`config.mk`:
```
export PLATFORM = asap7
export DESIGN_NAME = id_control_pipe
export DESIGN_NICKNAME = d
export VERILOG_FILES = /design/src/rtl/id_control_pipe.sv
export SDC_FILE = /design/constraint.sdc
export NUM_CORES = 1
export LEC_CHECK = 0
export ABC_AREA = 1
export BUFFER_PORTS_ARGS = -buffer_cell BUFx2_ASAP7_75t_R
export CAP_MARGIN = 25
export CELL_PAD_IN_SITES_DETAIL_PLACEMENT = 1
export CELL_PAD_IN_SITES_GLOBAL_PLACEMENT = 2
export CORE_UTILIZATION = 33
export CORNER = TC
export CTS_CLUSTER_DIAMETER = 10
export DETAILED_ROUTE_END_ITERATION = 12
export PLACE_DENSITY = 0.85
export SLEW_MARGIN = 25
export SYNTH_ARGS = -nofsm -noshare
export SYNTH_HDL_FRONTEND = slang
export SYNTH_SLANG_ARGS = --single-unit
```
`constraint.sdc`:
```
# times in ps, capacitances in fF
create_clock -name clk -period 420 [get_ports clk]
set_input_delay 0 -clock clk [delete_from_list [all_inputs] [get_ports clk]]
set_output_delay 0 -clock clk [all_outputs]
set_load 5 [all_outputs]
```
`src/rtl/id_control_pipe.sv`:
```
// -----------------------------------------------------------------------------
// id_control_pipe
//
// Decode control for a 5-stage MIPS32 pipeline. The opcode of the instruction
// in ID is decoded into the control bundle, which then travels through the
// registered ID/EX, EX/MEM and MEM/WB control stages. Load-use hazards are
// detected here. Each hazard holds ID for LOAD_STALL_CYCLES cycles and sends
// one bubble into EX per stalled cycle. A flush squashes the instruction in ID.
//
// Parameters
//   REG_W             register-address width of rs/rt
//   LOAD_STALL_CYCLES bubbles per load-use hazard (1..3)
//   HAZARD_EN         1 = internal load-use detection, 0 = never stall
//
// Ports
//   clk        pipeline clock
//   reset      synchronous, active-high reset
//   opcode_id  Instruction[31:26] of the instruction in ID
//   rs_id      rs of the instruction in ID
//   rt_id      rt of the instruction in ID
//   flush_id   squash the ID instruction (taken branch/jump)
//   ex_ctrl    ID/EX {RegWrite,MemtoReg,Branch,Jump,MemRead,MemWrite,RegDst,ALUOp[1:0]}
//   ex_alusrc  ID/EX ALUSrc
//   ex_bne     ID/EX branch-on-not-equal qualifier
//   ex_rt      rt carried with the ID/EX bundle
//   mem_ctrl   EX/MEM {RegWrite,MemtoReg,Branch,MemRead,MemWrite}
//   wb_ctrl    MEM/WB {RegWrite,MemtoReg}
//   stall_id   combinational; hold PC and IF/ID this cycle
//   illegal_ex the instruction now in EX had an undefined opcode
// -----------------------------------------------------------------------------
module id_control_pipe #(
  parameter int REG_W             = 5,
  parameter int LOAD_STALL_CYCLES = 1,
  parameter bit HAZARD_EN         = 1'b1
) (
  input  logic             clk,
  input  logic             reset,
  input  logic [5:0]       opcode_id,
  input  logic [REG_W-1:0] rs_id,
  input  logic [REG_W-1:0] rt_id,
  input  logic             flush_id,
  output logic [8:0]       ex_ctrl,
  output logic             ex_alusrc,
  output logic             ex_bne,
  output logic [REG_W-1:0] ex_rt,
  output logic [4:0]       mem_ctrl,
  output logic [1:0]       wb_ctrl,
  output logic             stall_id,
  output logic             illegal_ex
);

  typedef enum logic [5:0] {
    OP_RTYPE = 6'b000000,
    OP_J     = 6'b000010,
    OP_BEQ   = 6'b000100,
    OP_BNE   = 6'b000101,
    OP_ADDI  = 6'b001000,
    OP_NOP   = 6'b100000,
    OP_LW    = 6'b100011,
    OP_SW    = 6'b101011
  } opcode_e;

  // Bit positions inside the 9-bit ID/EX control bundle.
  localparam int C_REGWRITE = 8;
  localparam int C_MEMTOREG = 7;
  localparam int C_BRANCH   = 6;
  localparam int C_MEMREAD  = 4;
  localparam int C_MEMWRITE = 3;

  // First value of the stall counter once a hazard is seen. The hazard
  // cycle itself is the first stall cycle.
  localparam logic [1:0] STALL_INIT = 2'(LOAD_STALL_CYCLES - 1);

  typedef struct packed {
    logic [8:0] ctrl;
    logic       alusrc;
    logic       bne;
    logic       illegal;
  } dec_t;

  dec_t             dec;
  logic             uses_rt;
  logic             hz;

  dec_t             idex_d,  idex_q;
  logic [REG_W-1:0] ex_rt_d, ex_rt_q;
  logic [1:0]       cnt_d,   cnt_q;
  logic [4:0]       mem_ctrl_q;
  logic [1:0]       wb_ctrl_q;

  // ---------------------------------------------------------------------------
  // ID decode
  // ---------------------------------------------------------------------------
  // NOTE: every combinational output gets a default before the case, so no
  // path leaves a signal unassigned and no latch is inferred.
  always_comb begin
    dec     = '0;
    uses_rt = 1'b0;
    case (opcode_id)
      OP_RTYPE: begin dec.ctrl = 9'b100000110; uses_rt = 1'b1; end
      OP_LW:    begin dec.ctrl = 9'b110010000; dec.alusrc = 1'b1; end
      OP_SW:    begin dec.ctrl = 9'b000001000; dec.alusrc = 1'b1; uses_rt = 1'b1; end
      OP_BEQ:   begin dec.ctrl = 9'b001000001; uses_rt = 1'b1; end
      OP_BNE:   begin dec.ctrl = 9'b001000001; dec.bne = 1'b1; uses_rt = 1'b1; end
      OP_ADDI:  begin dec.ctrl = 9'b100000000; dec.alusrc = 1'b1; end
      OP_J:     dec.ctrl = 9'b000100000;
      OP_NOP:   dec = '0;
      default:  dec.illegal = 1'b1;
    endcase
  end

  // ---------------------------------------------------------------------------
  // Load-use hazard and stall counter
  // ---------------------------------------------------------------------------
  // ADDI and LW write rt, so for them only rs can depend on the load.
  always_comb begin
    hz = 1'b0;
    if (HAZARD_EN) begin
      hz = idex_q.ctrl[C_MEMREAD] && (ex_rt_q != '0) &&
           ((ex_rt_q == rs_id) || (uses_rt && (ex_rt_q == rt_id)));
    end
  end

  // A flush removes the stalled instruction, so there is nothing left to hold.
  always_comb begin
    stall_id = 1'b0;
    if (!reset && !flush_id) begin
      stall_id = (hz && (cnt_q == 2'd0)) || (cnt_q != 2'd0);
    end
  end

  // While cnt_q is nonzero EX holds a bubble, so hz cannot fire again until
  // the current stall has finished.
  always_comb begin
    cnt_d = 2'd0;
    if (flush_id) begin
      cnt_d = 2'd0;
    end else if (cnt_q != 2'd0) begin
      cnt_d = cnt_q - 2'd1;
    end else if (hz) begin
      cnt_d = STALL_INIT;
    end
  end

  // ---------------------------------------------------------------------------
  // ID/EX next state: flush and stall both insert a bubble
  // ---------------------------------------------------------------------------
  always_comb begin
    idex_d  = dec;
    ex_rt_d = rt_id;
    if (flush_id || stall_id) begin
      idex_d  = '0;
      ex_rt_d = '0;
    end
  end

  // ---------------------------------------------------------------------------
  // Pipeline registers. EX/MEM and MEM/WB never stall.
  // ---------------------------------------------------------------------------
  // NOTE: sequential state uses non-blocking assignments, so every stage
  // samples the value its predecessor held before this edge.
  always_ff @(posedge clk) begin
    if (reset) begin
      idex_q     <= '0;
      ex_rt_q    <= '0;
      cnt_q      <= 2'd0;
      mem_ctrl_q <= '0;
      wb_ctrl_q  <= '0;
    end else begin
      idex_q     <= idex_d;
      ex_rt_q    <= ex_rt_d;
      cnt_q      <= cnt_d;
      mem_ctrl_q <= {idex_q.ctrl[C_REGWRITE], idex_q.ctrl[C_MEMTOREG],
                     idex_q.ctrl[C_BRANCH], idex_q.ctrl[C_MEMREAD],
                     idex_q.ctrl[C_MEMWRITE]};
      wb_ctrl_q  <= mem_ctrl_q[4:3];
    end
  end

  assign ex_ctrl    = idex_q.ctrl;
  assign ex_alusrc  = idex_q.alusrc;
  assign ex_bne     = idex_q.bne;
  assign illegal_ex = idex_q.illegal;
  assign ex_rt      = ex_rt_q;
  assign mem_ctrl   = mem_ctrl_q;
  assign wb_ctrl    = wb_ctrl_q;

endmodule

```
==> run metrics, run 1 <==
outcome=completed; WS Path Type=flip-flop to output pin; mapped cell area=roughly 16 µm²; number of max-cap violations=0; worst-margin pin slew=around 86 ps; M2 Wirelength=116 µm; Remaining DRCs=0; leak pwr=approximately 0.019 µW; share of the synthesized area in the top cell type=roughly two fifths; top cells by area, synth=DFFHQNx1, NOR2x1, INVx1; total CTS buffers=3; Rel. slew slack=73.03%; cts repair resizes=0; VDD IR-drop max=between 1 and 1.5 mV; FMAX=3.349 GHz; Final nets=around 220; DR vias=1220; leading area contributor after synthesis=DFFHQNx1; DR WL M4=17 µm; Cell Area, Placed=around 20 µm²; Skew-Pair Late Insertion Delay=between 40 and 50 ps; first-pass iteration count of the detailed router=2; post-CTS setup buffer count=0; clock slew at reported path FFs=around 39 ps; HPWL Detailed=~270 µm; Synth Flop Type=DFFHQNx1; grt ovf=0; clk sinks=22; Seq/Total Area, Yosys=39.43%; H-tree depth=1; total I/O pin count=44; CP required=420 ps; unrepaired setup endpoints after global routing=no; Layout area overhead=39.43%; hold crit path type=primary input to flip-flop; Die W=between 9 and 10 µm; FILL cells=352; PortBufs=43; Unique masters post-synth=20; 1st-iter DRT viols=5; Design Power=~110 µW; DRT Wirelength=around 330 µm; row count=25; initial core utilization=between 30% and 40%; Root Driver=BUFx2; global placement routability congestion=0.4950; first-pass GRT wire length=between 500 and 600 µm; area of the multi-input gates=between 7 and 8 µm²; Power Density=about 5000 nW/µm²; vias per cell=4.841; setup TNS=0 ps; CP startpoint kind=flip-flop; ratio of cells with drive above 1 in the final layout=45.54%; final setup violating endpoints=0; final hold viol count=0; Die Ht=approximately 9 µm; Clock Tree Buf Depth=2; ys async rst share=0%; crit path DAT=roughly 300 ps; Worst setup EP type=output pin; Post-Synthesis Cells=roughly 130; antenna viol nets, final=0; r2r setup slk=133 ps; net count after synthesis=~150; M3 wire length=169 µm; minimum clock period=about 300 ps; Final period util=between 70% and 80%; final core utilization=48.25%; die area=slightly above 80 µm²; worst-path fanout max=11; vias in the first global route=1308; count of pins over their slew limit=0; design area=~23 µm²; Total GRT Usage=around 5.5%; register area=6.415 µm²; WL per Instance=between 1 and 1.5 µm; yosys warns=1; core region area=about 47 µm²; Synth Register Bits=22; skew final=~4.3 ps; ANT cells=0; TritonCTS clock tree=done; Syn Area/Cell=roughly 0.12 µm²; pin count of the biggest net entering global routing=14
==> final cells by class <==
| cell class | count | area share, % |
|---|---|---|
| Clock inverter | 1 | 0.3213 |
| Timing Repair Buffer | 72 | 23.14 |
| Sequential cell | 22 | 28.28 |
| Multi-Input combinational cell | 72 | 34.64 |
| Clock buffer | 3 | 0.9640 |
| Inverter | 32 | 6.234 |
| Tap cell | 50 | 6.427 |
==> per-layer routing <==
layer	global-route usage, %	part of all wire, %	vias up
M4	1.667	5.2	26
M1	-	-	531
M2	9.422	35	614
M7	0	0	-
M3	12.40	52	49
M5	3.326	7.3	0
M6	0	0	0
==> timing repair <==
item	CTS	global route
hold endpoints to repair	17	0
hold buffers	29	0
endpoints found under the setup margin	0	0
==> layout by cell type (no fill, tap or decap) <==
cell,synthesis,final
XNOR2x2,8,8
INVx1,31,31
NAND2x1,4,4
AOI21x1,1,1
NOR3x1,1,1
OR4x1,1,1
BUFx2,6,75
INVx2,1,1
OAI21x1,1,1
AO32x1,1,1
AND4x1,1,1
OA21x2,2,2
AND3x1,11,11
NAND3x1,8,8
AND2x2,3,3
DFFHQNx1,22,22
OR5x1,1,1
XOR2x2,2,2
INVx3,0,1
NOR2x1,27,27
==> sequential cells by signal (all words and copies together), names as in the netlist <==
| signal | count |
|---|---|
| cnt_q | 2 |
| ex_alusrc | 1 |
| ex_bne | 1 |
| ex_ctrl | 6 |
| ex_rt | 5 |
| illegal_ex | 1 |
| mem_ctrl | 4 |
| wb_ctrl | 2 |
==> path summary, 6_finish.rpt <==
path / startpoint / end / depth (start not counted)
hold / removal: opcode_id[0] / ex_ctrl[2] / 4
hold reg to reg: ex_ctrl[7] / mem_ctrl[3] / 1
setup reg to reg: ex_rt[1] / ex_ctrl[6] / 7
setup / recovery: ex_rt[1] / stall_id / 6
==> through the flow <==
stage	setup slack, ps	instances	hold WS [ps]
2_1_floorplan	176.2	133	2.560
3_3_place_gp	159.3	219	23.65
3_5_place_dp	153.6	219	23.32
4_1_cts	120.4	252	3.187
5_1_grt	108.1	252	3.224
6_report	121.4	252	3.257
==> power by group <==
part           total (µW)  switching (µW)  internal [µW]
sequential           62.9           0.731           62.2
combinational        22.7            11.2           11.5
clock                27.6            19.2           8.43
==> cells by family after synthesis <==
logic type,count (synthesis),synth area share (%)
buf+inv,39,12.28
simple gates,57,35.04
flops,22,39.43
xor+xnor,10,9.857
compound gates,5,3.405
==> synth_stat cells (2+ instances only) <==
master / instances
INVx1: 31
AND3x1: 11
XOR2x2: 2
NAND2x1: 4
BUFx2: 6
DFFHQNx1: 22
XNOR2x2: 8
AND2x2: 3
NAND3x1: 8
OA21x2: 2
NOR2x1: 27
==> worst max-delay path, stage by stage (launching register included) <==
cell and delay, ps:
DFFHQNx1 71, INVx1 18, OR4x1 41, OA21x2 26
AOI21x1 43, NOR2x1 20, BUFx2 31
Power figures use the tool's default switching activity.
==> inputs of run 2 (changes only) <==
--- a/config.mk
+++ b/config.mk
@@ -10,11 +10,11 @@
 export CAP_MARGIN = 25
 export CELL_PAD_IN_SITES_DETAIL_PLACEMENT = 1
 export CELL_PAD_IN_SITES_GLOBAL_PLACEMENT = 2
-export CORE_UTILIZATION = 33
+export CORE_UTILIZATION = 27
 export CORNER = TC
 export CTS_CLUSTER_DIAMETER = 10
 export DETAILED_ROUTE_END_ITERATION = 12
-export PLACE_DENSITY = 0.85
+export PLACE_DENSITY = 0.74
 export SLEW_MARGIN = 25
 export SYNTH_ARGS = -nofsm -noshare
 export SYNTH_HDL_FRONTEND = slang
==> constraint.sdc (replaced) <==
# times in ps, capacitances in fF
create_clock -name clk -period 260 [get_ports clk]
set_input_delay 0 -clock clk [delete_from_list [all_inputs] [get_ports clk]]
set_output_delay 0 -clock clk [all_outputs]
set_load 5 [all_outputs]
==> run 2 against run 1 <==
The run now ends with setup timing unresolved. Sequential share of layout area decreased by 0.57 points. Power increased by 62%. Die area increased by 17%. Flip-flop and latch count unchanged. Non-clock buffer count increased by 3. Via count increased by 0.25%. Clock power increased by 63%. Highest routed layer unchanged.
==> run metrics, run 2 (synthesis results as in run 1) <==
Root Driver=BUFx2; register area=6.415 µm² (unchanged); leading cell type in the layout, fill and taps excluded=BUFx2; outcome=complete, but fails checks; CP max stage cell=DFFHQNx1; DRT Wirelength=318 µm (-2.8%); Final nets=225 (+1.4%); Largest stage delay, worst path=69 ps (-2 ps); grt ovf=0 (unchanged); count of pins over their slew limit=0 (unchanged); H-tree depth=1 (unchanged); CP Launch Point=ex_rt[2]; FMAX=between 3 and 4 GHz; Worst setup EP type=output pin; TritonCTS clock tree=done; 1st-iter DRT viols=9 (+4); Die Ht=9.762 µm (+8.2%); critical-path cell list=XNOR2x2 > NOR2x1 > NAND3x1 > OAI21x1 > AOI21x1 > BUFx3 > NOR2x1 > BUFx3; most frequent cells in the layout=BUFx2, INVx1, NOR2x1; row count=28 (+12%); leak pwr=0.01983 µW (+3.1%); Final period util=104.7%; hold crit path type=primary input to flip-flop; initial core utilization=27.87% (-6.7 points); worst hold slack=1.259 ps (-1.998 ps); global placement routability congestion=0.4816 (-2.7%); die area=95.30 µm² (+17%); Die W=9.762 µm (+8.2%); CP startpoint kind=flip-flop; WL per Instance=1.218 µm (-6.1%); Rel. slew slack=72.00% (-1.0 points); skew final=4.412 ps (+0.08529 ps); Remaining DRCs=0 (unchanged); area of the multi-input gates=7.859 µm² (unchanged); VDD IR-drop max=1.713 mV (+46%); WS Path Type=flip-flop to output pin; ratio of cells with drive above 1 in the final layout=46.34% (+0.80 points); Clock Tree Buf Depth=2 (unchanged); core region area=58.38 µm² (+24%); DR vias=1223 (+0.25%); ANT cells=0 (unchanged); clk sinks=22 (unchanged); final hold viol count=0 (unchanged); minimum clock period=272.3 ps; hold_sp=opcode_id[0]; setup TNS=-12.27 ps (-12.27 ps); clock slew at reported path FFs=39 ps (about the same); number of max-cap violations=0 (unchanged); final core utilization=39.66% (-8.6 points); vias per cell=4.686 (-3.2%); final setup violating endpoints=1 (+1); FILL cells=406 (+15%); max FFs per register=6 (unchanged); failing checks=setup timing; pin count of the biggest net entering global routing=14 (unchanged); total CTS buffers=3 (unchanged); Critical R2R Launch=ex_rt[2]; vias in the first global route=1312 (+0.31%); CP required=260 ps (-160 ps); first-pass iteration count of the detailed router=2 (unchanged); HPWL Detailed=270.5 µm (-0.73%); Total GRT Usage=4.301% (-1.2 points); Power Density=7933 nW/µm² (+59%); antenna viol nets, final=0 (unchanged); first-pass GRT wire length=536 µm (-2.5%); unrepaired setup endpoints after global routing=yes; crit path DAT=272 ps (-26 ps); total I/O pin count=44 (unchanged); Layout area overhead=42.30%; worst-margin pin slew=89.60 ps (+3.303 ps); Skew-Pair Late Insertion Delay=49 ps (about the same); PortBufs=43 (unchanged); worst-path fanout max=3 (-8); Final Worst Setup Slack=-12.27 ps (-133.7 ps)
run 2: worst paths after layout:
check,to,slack (ps),depth (start not counted)
setup / recovery,stall_id,-12,8
hold / removal,ex_ctrl[2],1,4
setup reg to reg,ex_ctrl[2],2,9
hold reg to reg,mem_ctrl[3],48,1
run 2: final cells by class:
class	instances	area share (%)
Inverter	32	6.108
Timing Repair Buffer	75	23.93
Clock buffer	3	0.9446
Tap cell	56	7.053
Sequential cell	22	27.71
Multi-Input combinational cell	72	33.94
Clock inverter	1	0.3149
run 2: per-stage QoR:
step	total power [µW]	worst slack [ps]	instances	cell area, µm²
after floorplan	127.6	16.20	133	16.27
after global placement	136.8	18.50	226	20.54
after detailed placement	137.1	15.38	226	20.54
after CTS	185.3	-15.38	260	23.07
after global routing	189.2	-25.36	261	23.15
final	183.7	-12.27	261	23.15
run 2: power breakdown:
group          total, µW  switching [µW]  internal, µW
registers            102            1.19           100
logic               36.9            18.0          18.8
clock network       45.1            31.5          13.6
total                184            50.7           133
run 2: what timing repair did:
item / 4_1_cts / 5_1_grt
setup buffers: 2 / 1
pin swaps: 9 / 2
hold buffers: 28 / 0
endpoints found under the hold margin: 18 / 0
resized for setup: 1 / 0
endpoints found under the setup margin: 1 / 4
run 2: worst max-delay path, delay by kind of cell (launching register included):
kind,cells,cell delay [ps]
AO/OA/AOI/OAI,2,30
buffers and inverters,2,48
XOR/XNOR,1,35
AND/OR/NAND/NOR,3,40
flip-flops,1,69
run 2: routing by layer:
layer / vias up / GRT usage [%] / wire, µm
M7: - / 0 / 0
M6: 0 / 0 / 0
M5: 0 / 2.331 / 21
M4: 30 / 1.350 / 14
M3: 53 / 9.126 / 152
M2: 603 / 8.085 / 129
M1: 537 / - / -
